### src/rtl/ball_ctrl_pkg.sv
// Shared pong constants: screen limits, paddle geometry, game rules, FSM encoding.
package ball_ctrl_pkg;

    localparam int unsigned POS_W   = 11;
    localparam int unsigned SCORE_W = 4;
    localparam int unsigned HOLD_W  = 7;

    localparam logic [POS_W-1:0] V_MIN   = 11'd8;
    localparam logic [POS_W-1:0] V_MAX   = 11'd592;
    localparam logic [POS_W-1:0] H_MIN   = 11'd8;
    localparam logic [POS_W-1:0] H_MAX   = 11'd792;
    localparam logic [POS_W-1:0] PAD_L_H = 11'd24;
    localparam logic [POS_W-1:0] PAD_R_H = 11'd776;
    localparam logic [POS_W:0]   PAD_LEN = 12'd80;

    localparam logic [HOLD_W-1:0]  HOLD = 7'd120;
    localparam logic [SCORE_W-1:0] WIN  = 4'd9;

    typedef enum logic [1:0] {
        ST_IDLE = 2'd0,
        ST_PLAY = 2'd1,
        ST_MISS = 2'd2,
        ST_OVER = 2'd3
    } state_e;

    // Ball row inside paddle span; pad+PAD_LEN is widened so a low paddle cannot wrap.
    function automatic logic in_span(input logic [POS_W-1:0] pad, input logic [POS_W-1:0] v);
        logic [POS_W:0] v_w;
        logic [POS_W:0] pad_w;
        v_w   = {1'b0, v};
        pad_w = {1'b0, pad};
        return (v_w >= pad_w) && (v_w < (pad_w + PAD_LEN));
    endfunction

    // Score increment that stops at the winning value.
    function automatic logic [SCORE_W-1:0] sat_inc(input logic [SCORE_W-1:0] s);
        return (s >= WIN) ? s : s + 4'd1;
    endfunction

endpackage

### src/rtl/ball_ctrl_if.sv
// Ball controller bus: positions in, direction/game status out.
interface ball_ctrl_if;
    import ball_ctrl_pkg::*;

    logic                 start;
    logic [POS_W-1:0]     v_pos;
    logic [POS_W-1:0]     h_pos;
    logic [POS_W-1:0]     pad_l_v;
    logic [POS_W-1:0]     pad_r_v;
    logic                 dh;
    logic                 dv;
    logic                 pause;
    logic                 serve;
    logic [SCORE_W-1:0]   score_l;
    logic [SCORE_W-1:0]   score_r;
    logic                 hit;

    modport master (
        output start, v_pos, h_pos, pad_l_v, pad_r_v,
        input  dh, dv, pause, serve, score_l, score_r, hit
    );

    modport slave (
        input  start, v_pos, h_pos, pad_l_v, pad_r_v,
        output dh, dv, pause, serve, score_l, score_r, hit
    );

endinterface

### src/rtl/ball_ctrl_hold_timer.sv
// Loadable down-counter timing the pause after a missed ball.
module ball_ctrl_hold_timer
    import ball_ctrl_pkg::*;
(
    input  logic              clk,
    input  logic              rst,
    input  logic              load,
    input  logic [HOLD_W-1:0] load_val,
    output logic              done_c
);

    logic [HOLD_W-1:0] count_q;
    logic [HOLD_W-1:0] count_d;

    // Load has priority; otherwise count down and stop at zero.
    always_comb begin
        count_d = count_q;
        if (load) begin
            count_d = load_val;
        end else if (count_q != '0) begin
            count_d = count_q - 7'd1;
        end
    end

    // Counter register.
    always_ff @(posedge clk) begin
        if (rst) begin
            count_q <= '0;
        end else begin
            count_q <= count_d;
        end
    end

    assign done_c = (count_q == '0);

endmodule

### src/rtl/ball_ctrl.sv
// Pong ball controller: bounces, paddle hits, misses, scoring and serve sequencing.
module ball_ctrl
    import ball_ctrl_pkg::*;
(
    input  logic        clk,
    input  logic        rst,
    ball_ctrl_if.slave  bus
);

    // Timer reaches zero on the HOLD-th cycle spent in MISS.
    localparam logic [HOLD_W-1:0] HOLD_LOAD = HOLD - 7'd1;

    state_e               state_q, state_d;
    logic                 dh_q, dh_d;
    logic                 dv_q, dv_d;
    logic                 pause_q, pause_d;
    logic                 serve_q, serve_d;
    logic                 hit_q, hit_d;
    logic [SCORE_W-1:0]   score_l_q, score_l_d;
    logic [SCORE_W-1:0]   score_r_q, score_r_d;
    logic                 hold_load_c;
    logic                 hold_done_c;

    ball_ctrl_hold_timer u_hold_timer (
        .clk      (clk),
        .rst      (rst),
        .load     (hold_load_c),
        .load_val (HOLD_LOAD),
        .done_c   (hold_done_c)
    );

    // Next-state and registered-output logic.
    always_comb begin
        state_d     = state_q;
        dh_d        = dh_q;
        dv_d        = dv_q;
        pause_d     = pause_q;
        serve_d     = 1'b0;
        hit_d       = 1'b0;
        score_l_d   = score_l_q;
        score_r_d   = score_r_q;
        hold_load_c = 1'b0;

        unique case (state_q)
            ST_IDLE: begin
                pause_d = 1'b1;
                if (bus.start) begin
                    serve_d = 1'b1;
                    pause_d = 1'b0;
                    state_d = ST_PLAY;
                end
            end

            ST_PLAY: begin
                pause_d = 1'b0;
                // Vertical walls, independent of the horizontal checks.
                if (!dv_q && (bus.v_pos <= V_MIN)) begin
                    dv_d = 1'b1;
                end else if (dv_q && (bus.v_pos >= V_MAX)) begin
                    dv_d = 1'b0;
                end
                // Horizontal: a miss outranks a paddle hit.
                if (!dh_q && (bus.h_pos <= H_MIN)) begin
                    score_r_d   = sat_inc(score_r_q);
                    pause_d     = 1'b1;
                    hold_load_c = 1'b1;
                    state_d     = ST_MISS;
                end else if (dh_q && (bus.h_pos >= H_MAX)) begin
                    score_l_d   = sat_inc(score_l_q);
                    pause_d     = 1'b1;
                    hold_load_c = 1'b1;
                    state_d     = ST_MISS;
                end else if (!dh_q && (bus.h_pos <= PAD_L_H) && in_span(bus.pad_l_v, bus.v_pos)) begin
                    dh_d  = 1'b1;
                    hit_d = 1'b1;
                end else if (dh_q && (bus.h_pos >= PAD_R_H) && in_span(bus.pad_r_v, bus.v_pos)) begin
                    dh_d  = 1'b0;
                    hit_d = 1'b1;
                end
            end

            ST_MISS: begin
                pause_d = 1'b1;
                if (hold_done_c) begin
                    if ((score_l_q == WIN) || (score_r_q == WIN)) begin
                        state_d = ST_OVER;
                    end else begin
                        // dh still holds the direction of the missed ball; serve
                        // back the other way, toward the player who won the point.
                        dh_d    = ~dh_q;
                        dv_d    = 1'b0;
                        serve_d = 1'b1;
                        pause_d = 1'b0;
                        state_d = ST_PLAY;
                    end
                end
            end

            ST_OVER: begin
                pause_d = 1'b1;
                if (bus.start) begin
                    score_l_d = '0;
                    score_r_d = '0;
                    dh_d      = 1'b1;
                    dv_d      = 1'b0;
                    serve_d   = 1'b1;
                    pause_d   = 1'b0;
                    state_d   = ST_PLAY;
                end
            end

            default: begin
                state_d = ST_IDLE;
                pause_d = 1'b1;
            end
        endcase
    end

    // State and output registers.
    always_ff @(posedge clk) begin
        if (rst) begin
            state_q   <= ST_IDLE;
            dh_q      <= 1'b1;
            dv_q      <= 1'b0;
            pause_q   <= 1'b1;
            serve_q   <= 1'b0;
            hit_q     <= 1'b0;
            score_l_q <= '0;
            score_r_q <= '0;
        end else begin
            state_q   <= state_d;
            dh_q      <= dh_d;
            dv_q      <= dv_d;
            pause_q   <= pause_d;
            serve_q   <= serve_d;
            hit_q     <= hit_d;
            score_l_q <= score_l_d;
            score_r_q <= score_r_d;
        end
    end

    assign bus.dh      = dh_q;
    assign bus.dv      = dv_q;
    assign bus.pause   = pause_q;
    assign bus.serve   = serve_q;
    assign bus.hit     = hit_q;
    assign bus.score_l = score_l_q;
    assign bus.score_r = score_r_q;

endmodule
### src/flat_wrapper.sv
// flat-port wrapper written by rule: the top's interface ports become plain ports
module ball_ctrl_flat import ball_ctrl_pkg::*;
  (clk, rst, bus_start, bus_v_pos, bus_h_pos, bus_pad_l_v, bus_pad_r_v, bus_dh, bus_dv, bus_pause, bus_serve, bus_score_l, bus_score_r, bus_hit);
  ball_ctrl_if bus_i ();
  input  logic clk;
  input  logic rst;
  input wire logic [$bits(bus_i.start)-1:0] bus_start;
  input wire logic [$bits(bus_i.v_pos)-1:0] bus_v_pos;
  input wire logic [$bits(bus_i.h_pos)-1:0] bus_h_pos;
  input wire logic [$bits(bus_i.pad_l_v)-1:0] bus_pad_l_v;
  input wire logic [$bits(bus_i.pad_r_v)-1:0] bus_pad_r_v;
  output wire logic [$bits(bus_i.dh)-1:0] bus_dh;
  output wire logic [$bits(bus_i.dv)-1:0] bus_dv;
  output wire logic [$bits(bus_i.pause)-1:0] bus_pause;
  output wire logic [$bits(bus_i.serve)-1:0] bus_serve;
  output wire logic [$bits(bus_i.score_l)-1:0] bus_score_l;
  output wire logic [$bits(bus_i.score_r)-1:0] bus_score_r;
  output wire logic [$bits(bus_i.hit)-1:0] bus_hit;
  assign bus_i.start = bus_start;
  assign bus_i.v_pos = bus_v_pos;
  assign bus_i.h_pos = bus_h_pos;
  assign bus_i.pad_l_v = bus_pad_l_v;
  assign bus_i.pad_r_v = bus_pad_r_v;
  assign bus_dh = bus_i.dh;
  assign bus_dv = bus_i.dv;
  assign bus_pause = bus_i.pause;
  assign bus_serve = bus_i.serve;
  assign bus_score_l = bus_i.score_l;
  assign bus_score_r = bus_i.score_r;
  assign bus_hit = bus_i.hit;
  ball_ctrl u_core (.clk(clk), .rst(rst), .bus(bus_i));
endmodule
### config.mk
export PLATFORM = asap7
export DESIGN_NAME = ball_ctrl_flat
export DESIGN_NICKNAME = d
export VERILOG_FILES = /design/src/rtl/ball_ctrl_pkg.sv /design/src/rtl/ball_ctrl_if.sv /design/src/rtl/ball_ctrl_hold_timer.sv /design/src/rtl/ball_ctrl.sv /design/src/flat_wrapper.sv
export SDC_FILE = /design/constraint.sdc
export NUM_CORES = 1
export LEC_CHECK = 0
export BUFFER_PORTS_ARGS = -buffer_cell BUFx4_ASAP7_75t_R
export CORE_ASPECT_RATIO = 0.9
export CORE_MARGIN = 1
export CORE_UTILIZATION = 52
export CORNER = TC
export DETAILED_ROUTE_END_ITERATION = 8
export GPL_TIMING_DRIVEN = 1
export PLACE_DENSITY = 0.77
export SLEW_MARGIN = 20
export SYNTH_ARGS = -nofsm -noshare
export SYNTH_HDL_FRONTEND = slang
export SYNTH_SLANG_ARGS = --single-unit
export TNS_END_PERCENT = 50
### constraint.sdc
# times in ps, capacitances in fF
create_clock -name clk -period 790 [get_ports clk]
set_input_delay 158 -clock clk [delete_from_list [all_inputs] [get_ports clk]]
set_output_delay 158 -clock clk [all_outputs]
set_load 5 [all_outputs]
==> results of run 1 <==
## kinds of logic (layout without fill, tap and decap cells)
family,Yosys count,after routing,synth area share
AOI/OAI and AO/OA,86,86,0.299
adders and majority gates,7,7,0.0254
and+or+nand+nor,127,127,0.338
buffers and inverters,56,109,0.0831
DFF,22,22,0.178
xor gates and xnor gates,17,17,0.0763
## final cells by class
| type | instances | area (um^2) |
|---|---|---|
| inverters | 46 | 2.14 |
| well taps | 56 | 1.63 |
| clock inverters | 1 | 0.0729 |
| fillers | 404 | 22.9 |
| flip-flops and latches | 22 | 6.42 |
| repair buffers | 59 | 6.02 |
| clock buffers | 3 | 0.219 |
| multi-input cells | 237 | 26.7 |
## flip-flops by register name (all words and copies together) (netlist names)
name	count
u_core.bus.serve	1
u_core.bus.dh	1
u_core.bus.dv	1
u_core.bus.score_l	4
u_core.u_hold_timer.count_q	7
u_core.bus.score_r	4
u_core.bus.pause	1
u_core.state_q	2
u_core.bus.hit	1
## power by group
group | internal [mW] | switching [mW]
clock | 0.00449 | 0.0104
combinational | 0.0461 | 0.0366
sequential | 0.0426 | 0.00688
total | 0.0933 | 0.0539
## metal layers
metal	up-vias	wire [um]	GRT usage
M1	1223	-	-
M2	1537	306	0.211
M3	177	300	0.140
M4	25	89	0.0377
M5	0	23	0.0181
M6	0	0	0
M7	-	0	0
## layout by cell type (no fill, tap or decap), drive strengths merged, types with 7 or more instances in the layout
master	n
BUF	62
INV	47
DFFHQN	22
NAND2	21
OR3	20
AND2	19
AND3	17
AO21	16
NOR2	16
OA21	15
XNOR2	13
OA211	11
AOI21	11
OR2	11
OR4	8
MAJ	7
AND4	7
## worst max-delay path, delay by kind of cell
kind	cells	cell delay [ps]
simple gates	5	178
compound gates	1	45
buf+inv	1	22
## final timing paths
| kind | startpoint | endpoint | slack (ps) | cells after the start |
|---|---|---|---|---|
| hold / removal | u_core.u_hold_timer.count_q[6] | u_core.u_hold_timer.count_q[6] | 73 | 2 |
| hold reg to reg | u_core.u_hold_timer.count_q[6] | u_core.u_hold_timer.count_q[6] | 73 | 2 |
| setup reg to reg | u_core.u_hold_timer.count_q[1] | u_core.bus.dh | 491 | 7 |
| setup / recovery | bus_h_pos[5] | u_core.u_hold_timer.count_q[5] | 421 | 7 |
## synthesized netlist by cell type (8+ instances only)
| library cell | n | share of area |
|---|---|---|
| INVx1 | 40 | 0.048 |
| DFFHQNx1 | 22 | 0.18 |
| NAND2x1 | 21 | 0.051 |
| OR3x1 | 20 | 0.048 |
| AND2x2 | 19 | 0.046 |
| AND3x1 | 16 | 0.039 |
| AO21x1 | 16 | 0.039 |
| NOR2x1 | 15 | 0.036 |
| OA21x2 | 15 | 0.042 |
| AOI21x1 | 11 | 0.036 |
| OA211x2 | 11 | 0.036 |
| XNOR2x2 | 11 | 0.049 |
| OR2x2 | 9 | 0.022 |
| OR4x1 | 8 | 0.023 |
## metrics by stage
stage,instances,instance area [um^2]
finish,424,43.2
global route,424,43.2
CTS,424,43.2
detailed placement,420,42.9
global placement,420,42.9
floorplan,315,36.1
==> reports/qor.csv, run 1 <==
metric,value,unit
CTS tree,built,
GPL Wtd Cong,0.587,
Yosys reg bits,22,
maxcap violations,0,
Post CTS Setup Buffer Count,0,
Inserted Clock Buffers,3,
Vert. Die Dim,9.91,um
max-slew violation count,0,
clk sinks,22,
Peak supply drop,1220,uV
utilization after layout,0.653,
Worst Skew,4.38,ps
Buffers on Ports,59,
grt ovf,0,
Critical Path End Type,register,
Die ar.,107,um^2
DR DRC count,0,
smallest hold slack,72.5,ps
worst hold path class,register to register,
Post-Syn Instances,315,
Fin. Hold Viols,0,
Setup WS pre-CTS,367,ps
Root Buffer,BUFx2,
site row count,28,
Power Density,3410,nW/um^2
Initial Util,0.546,
Initial DRT Pass Iterations,4,
number of global-route vias before repair,2755,
nets@finish,416,
fin crit share,0.467,
outcome,finished clean,
syn nets,362,
num ports,60,
Post-CTS Resized,0,
fin crit period,369,ps
share of layout cells above drive strength 1,0.451,
DRT iter0 DRCs,81,
via count,2962,
post-synth cell types,47,
DR vias/cell,6.99,
core area,66.1,um^2
CP cell instances,BUFx4 -> OR4x1 -> OR5x1 -> NOR2x1 -> NOR2x2 -> OA211x2 -> NOR2x1,
WL per Instance,1.70,um
Worst-Margin Slew,65.8,ps
Max H-tree Level,1,
"Reg clk slew, reported paths",39,ps
RSZ-0062 raised after global routing,false,
Die Span X,10.8,um
type of origin of the critical path,input pin,
DRT antenna net count,0,
cell area after synthesis,36.1,um^2
asr flop ratio synth,0,
largest net degree at the start of global routing,16,
sequential area share after synthesis,0.178,
critical path arrival,405,ps
total routed wirelength,720,um
Max Clk Rate,2710,MHz
Yosys warnings,1,
total power,0.147,mW
CP Max Fanout,7,
Clock Path Buffers,2,
Slew headroom,0.794,
slowest CP cell,OR5x1,
setup TNS,0,ps
P&R area growth vs syn,19.6,%
LEAKAGE,37.1,nW
Synth Area per Inst,0.115,um^2
first-pass GRT wire length,1180,um
final worst slack,421,ps
final setup fails,0,
global-route usage over all layers,0.0827,
post-cts hold buffer count,0,
CP max stage delay,59,ps
dpl hpwl,619,um
n_diodes,0,
main flop type after synthesis,DFFHQNx1,
critical path data required time,826,ps
most frequent cell on the critical path,NOR2x1,
Clock Latency Late Sink,49,ps
Crit Path Category,input pin to register,
Note: power is estimated with default switching activity, not from simulation.
==> run 2, diff against run 1 <==
clock period = 360 ps   (was 790 ps; I/O delays follow)
==> run 2 against run 1 <==
Flip-flop and latch count is the same; worst hold slack lost 25 ps; largest power group unchanged; wire length is the same; clock skew shrank 0.15 ps; register-to-register slack lost 430 ps.
==> reports/qor.csv, run 2 (same netlist as run 1, synthesis figures left out) <==
metric,value,unit,change
outcome,finished clean,,
DRT antenna net count,0,,unchanged
utilization after layout,0.653,,unchanged
Die ar.,107,um^2,unchanged
WL per Instance,1.70,um,unchanged
Critical Path End Type,register,,
Max Clk Rate,3330,MHz,
DRT iter0 DRCs,75,,-7.4%
non-filler cells in the finished layout,424,,unchanged
nets@finish,416,,unchanged
critical path data required time,402,ps,-424 ps
smallest hold slack,47.5,ps,-25.0 ps
final worst slack,59.4,ps,-362 ps
Largest register FFs,7,,unchanged
HP Start,rst,,
fin crit period,301,ps,
fin crit share,0.835,,
type of origin of the critical path,register,,
Peak supply drop,2270,uV,+86%
post-cts hold buffer count,0,,unchanged
DR DRC count,0,,unchanged
Worst-Margin Slew,66.1,ps,+0.219 ps
total routed wirelength,720,um,unchanged
final setup fails,0,,unchanged
LEAKAGE,37.1,nW,unchanged
Vert. Die Dim,9.91,um,unchanged
Setup WS pre-CTS,22.7,ps,-344 ps
Power Density,7490,nW/um^2,+120%
register area,6.42,um^2,unchanged
worst hold path stage count,2,,unchanged
RSZ-0062 raised after global routing,false,,
P&R area growth vs syn,19.6,%,unchanged
Reg2Reg Depth,7,,unchanged
Max H-tree Level,1,,unchanged
first-pass GRT wire length,1200,um,+1.6%
r2r endpoint,u_core.bus.dh,,
num ports,60,,unchanged
Crit Path Category,register to register,,
n_diodes,0,,unchanged
r2r setup slk,59,ps,-431 ps
most frequent cells in the layout,"BUFx4, INVx1, DFFHQNx1",,
Slew headroom,0.794,,about the same
core area,66.1,um^2,unchanged
Post CTS Setup Buffer Count,0,,unchanged
Clock Latency Late Sink,49,ps,about the same
max-slew violation count,0,,unchanged
Hold Path End,u_core.bus.score_r[0],,
Post-CTS Resized,0,,unchanged
number of global-route vias before repair,2718,,-1.3%
"most common cell after layout, fill and taps aside",BUFx4,,
Top reg by flops,u_core.u_hold_timer.count_q,,
Initial Util,0.546,,unchanged
Die Span X,10.8,um,unchanged
R2R Path Start,u_core.u_hold_timer.count_q[1],,
placed insts,420,,unchanged
critical path arrival,342,ps,-63 ps
Root Buffer,BUFx2,,
Buffers on Ports,59,,unchanged
global-route usage over all layers,0.0847,,+0.00196
worst hold path class,input pin to register,,
largest net degree at the start of global routing,16,,unchanged
Inserted Clock Buffers,3,,unchanged
setup TNS,0,ps,unchanged
Clock Path Buffers,2,,unchanged
site row count,28,,unchanged
dpl hpwl,610,um,-1.5%
CTS tree,built,,
"Reg clk slew, reported paths",40,ps,about the same
grt ovf,0,,unchanged
Multi-input gate area,26.7,um^2,unchanged
fillers,412,,+2.0%
via count,3002,,+1.4%
share of layout cells above drive strength 1,0.451,,unchanged
CP Max Fanout,5,,-2
Worst Skew,4.24,ps,-0.146 ps
Initial DRT Pass Iterations,4,,unchanged
GPL Wtd Cong,0.593,,+1.1%
clk sinks,22,,unchanged
Fin. Hold Viols,0,,unchanged
maxcap violations,0,,unchanged
DR vias/cell,7.08,,+1.4%
## run 2: cell counts in the layout (fill, tap and decap cells not counted)
Identical to the previous run, type by type.
## run 2: routing by layer
layer	vias to the layer above	wire [um]	GRT usage
M7	-	0	0
M2	1572	304	0.224
M6	0	0	0
M5	0	25	0.0204
M3	181	298	0.135
M1	1222	-	-
M4	27	92	0.0385
## run 2: where the power goes
part	total [mW]	switching, mW	leakage, nW	internal [mW]
Clock	0.0332	0.0234	0.281	0.00985
Sequential	0.109	0.0150	4.89	0.0935
Combinational	0.182	0.0807	31.9	0.101
## run 2: worst max path at each step
stage,start,endpoint,cells after the start
6_report,u_core.u_hold_timer.count_q[1],u_core.bus.dh,7
5_1_grt,u_core.u_hold_timer.count_q[1],u_core.bus.dh,7
4_1_cts,u_core.u_hold_timer.count_q[1],u_core.bus.dh,7
3_3_place_gp,bus_h_pos[5],u_core.u_hold_timer.count_q[4],7
2_1_floorplan,bus_v_pos[5],u_core.bus.dh,8
3_5_place_dp,bus_h_pos[5],u_core.u_hold_timer.count_q[5],7
## run 2: cell type report
class,instances,share of cell area
timing repair buffer,59,0.139
sequential,22,0.148
tap,56,0.0378
multi-input combinational,237,0.618
clock buffer,3,0.00506
clock inverter,1,0.00169
inverter,46,0.0496
## run 2: worst max-delay path: stages, from the launching register on
cell	delay (ps)
DFFHQNx1	75
AND5x2	53
AND3x1	32
AND5x2	43
OR2x6	24
OA211x2	26
OR3x1	17
AO221x2	21
## run 2: per-stage QoR
| stage | power, mW | cell area [um^2] |
|---|---|---|
| floorplan | 0.259 | 36.1 |
| global placement | 0.292 | 42.9 |
| detailed placement | 0.293 | 42.9 |
| CTS | 0.324 | 43.2 |
| global route | 0.335 | 43.2 |
| finish | 0.324 | 43.2 |
==> run 3, diff against run 2 <==
CORE_UTILIZATION = 51   (was 52)
PLACE_DENSITY = 0.79   (was 0.77)
clock period = 240 ps   (was 360 ps; I/O delays follow)
==> run 3 against run 2 <==
The run now ends with negative setup slack unresolved; die area increased by 1.6%; register-to-register slack got worse by 94 ps; clock skew increased by 0.32 ps; final cell count increased by 20%; fmax increased by 9.4%; clock power increased by 56%; highest routed layer unchanged; sequential power increased by 41%; clock-buffer cell count unchanged.
==> reports/qor.csv, run 3 (same netlist as run 1, synthesis figures left out) <==
metric,value,unit,change
Worst Skew,4.55,ps,+0.318 ps
nets@finish,498,,+20%
setup TNS,-214,ps,-214 ps
CP Max Fanout,4,,-1
R2R Path Start,u_core.u_hold_timer.count_q[0],,
largest net degree at the start of global routing,15,,-1
Power Density,11000,nW/um^2,+46%
DRT antenna net count,0,,unchanged
most frequent cells in the layout,"BUFx3, BUFx4, INVx1",,
GPL Wtd Cong,0.606,,+2.2%
share of layout cells above drive strength 1,0.564,,+0.113
Peak supply drop,4150,uV,+82%
Clock Latency Late Sink,51,ps,+2 ps
DR DRC count,0,,unchanged
M4 routed WL,87,um,-5.4%
dpl hpwl,700,um,+15%
Slew headroom,0.835,,+0.0419
CTS tree,built,,
grt ovf,0,,unchanged
worst hold path class,input pin to register,,
Critical Path Source,u_core.u_hold_timer.count_q[0],,
LEAKAGE,49.3,nW,+33%
Die Span X,10.9,um,+0.80%
global-route usage over all layers,0.0914,,+0.00671
fin crit period,275,ps,-25.7 ps
critical path arrival,315,ps,-28 ps
CP cell instances,AND5x2 -> AND3x1 -> AND5x2 -> OR2x6 -> OA211x2 -> OR3x1 -> AO221x2,,
site row count,29,,+3.6%
RSZ-0062 raised after global routing,true,,
slowest CP cell,DFFHQNx1,,
Crit Path Category,register to register,,
num ports,60,,unchanged
post-cts hold buffer count,0,,unchanged
outcome,finished with violations,,
smallest hold slack,21.1,ps,-26.3 ps
number of global-route vias before repair,3104,,+14%
Root Buffer,BUFx2,,
Inserted Clock Buffers,3,,unchanged
Initial Util,0.524,,-0.0221
Max Clk Rate,3640,MHz,+9.4%
Top reg by flops,u_core.u_hold_timer.count_q,,
final worst slack,-34.9,ps,-94.3 ps
worst path bufs/invs,0,,unchanged
max-slew violation count,0,,unchanged
Vert. Die Dim,9.99,um,+0.79%
CP top delay family,simple AND/OR/NAND/NOR gates,,
failing checks,negative setup slack,,
Die ar.,109,um^2,+1.6%
n_diodes,0,,unchanged
Buffers on Ports,59,,unchanged
wl on M2,335,um,+10%
"Reg clk slew, reported paths",42,ps,+2 ps
type of origin of the critical path,register,,
first-pass GRT wire length,1340,um,+12%
via count,3326,,+11%
DR WL M3,369,um,+24%
final setup fails,13,,+13
Worst-Margin Slew,52.6,ps,-13.4 ps
Initial DRT Pass Iterations,3,,-1
DR vias/cell,6.55,,-7.5%
P&R area growth vs syn,41.8,%,
CP max stage delay,72,ps,-3 ps
most frequent cell on the critical path,AND5x2,,
core area,68.9,um^2,+4.2%
fin crit share,1.15,,+0.310
WL per Instance,1.60,um,-5.8%
HP Start,rst,,
Max H-tree Level,1,,unchanged
critical path data required time,280,ps,-122 ps
"most common cell after layout, fill and taps aside",BUFx3,,
maxcap violations,0,,unchanged
Critical Path End Type,register,,
Fin. Hold Viols,0,,unchanged
total routed wirelength,813,um,+13%
Largest register FFs,7,,unchanged
DRT iter0 DRCs,79,,+5.3%
Clock Path Buffers,2,,unchanged
clk sinks,22,,unchanged
==> run 3: changes by cell type in the layout (fill, tap and decap cells not counted), sizes merged <==
cell,before,now
BUF,62,144
==> run 3: cell type report <==
cell class | instances | area [um^2]
Sequential cell | 22 | 6.42
Timing Repair Buffer | 141 | 13.6
Clock buffer | 3 | 0.219
Clock inverter | 1 | 0.0729
Multi-Input combinational cell | 237 | 27.0
Inverter | 46 | 2.19
Fill cell | 350 | 17.7
Tap cell | 58 | 1.69
==> run 3: timing repair <==
action	in CTS	in global routing
setup buffers	2	1
setup endpoints to repair	13	19
resized for setup	2	8
pin swaps	2	2
==> run 3: worst reg2reg max path: stages, from the launching register on <==
cell      delay [ps]
DFFHQNx1          72
AND5x2            40
AND3x1            30
AND5x2            36
OR2x6             25
OA211x2           26
OR3x1             15
AO221x2           20
==> run 3: through the flow <==
step                 util  cells  worst slack, ps  power [mW]  cell area [um^2]
floorplan               -    315            -46.2       0.393              36.6
global placement    0.730    501            -55.8       0.500              50.3
finish              0.743    508            -34.9       0.562              51.2
CTS                 0.737    507            -32.8       0.553              50.8
global route        0.743    508            -38.3       0.580              51.2
detailed placement  0.730    501            -59.4       0.504              50.3
==> run 3: final timing paths <==
| path | cells past startpoint | slack, ps | endpoint |
|---|---|---|---|
| min | 2 | 21 | u_core.u_hold_timer.count_q[2] |
| max reg2reg | 7 | -35 | u_core.bus.dh |
| max | 7 | -35 | u_core.bus.dh |
| min reg2reg | 2 | 78 | u_core.u_hold_timer.count_q[4] |
==> run 3: routing by layer <==
| metal | share of wire | up-vias | global-route usage |
|---|---|---|---|
| M1 | - | 1386 | - |
| M2 | 0.41 | 1711 | 0.217 |
| M3 | 0.45 | 202 | 0.177 |
| M4 | 0.11 | 27 | 0.0295 |
| M5 | 0.025 | 0 | 0.0176 |
| M6 | 0 | 0 | 0 |
| M7 | 0 | - | 0 |
==> run 3: where the power goes <==
part           switching (mW)  leakage (nW)  internal (mW)
Combinational           0.149          44.1          0.208
Clock                  0.0369         0.281         0.0148
Sequential             0.0137          4.89          0.140
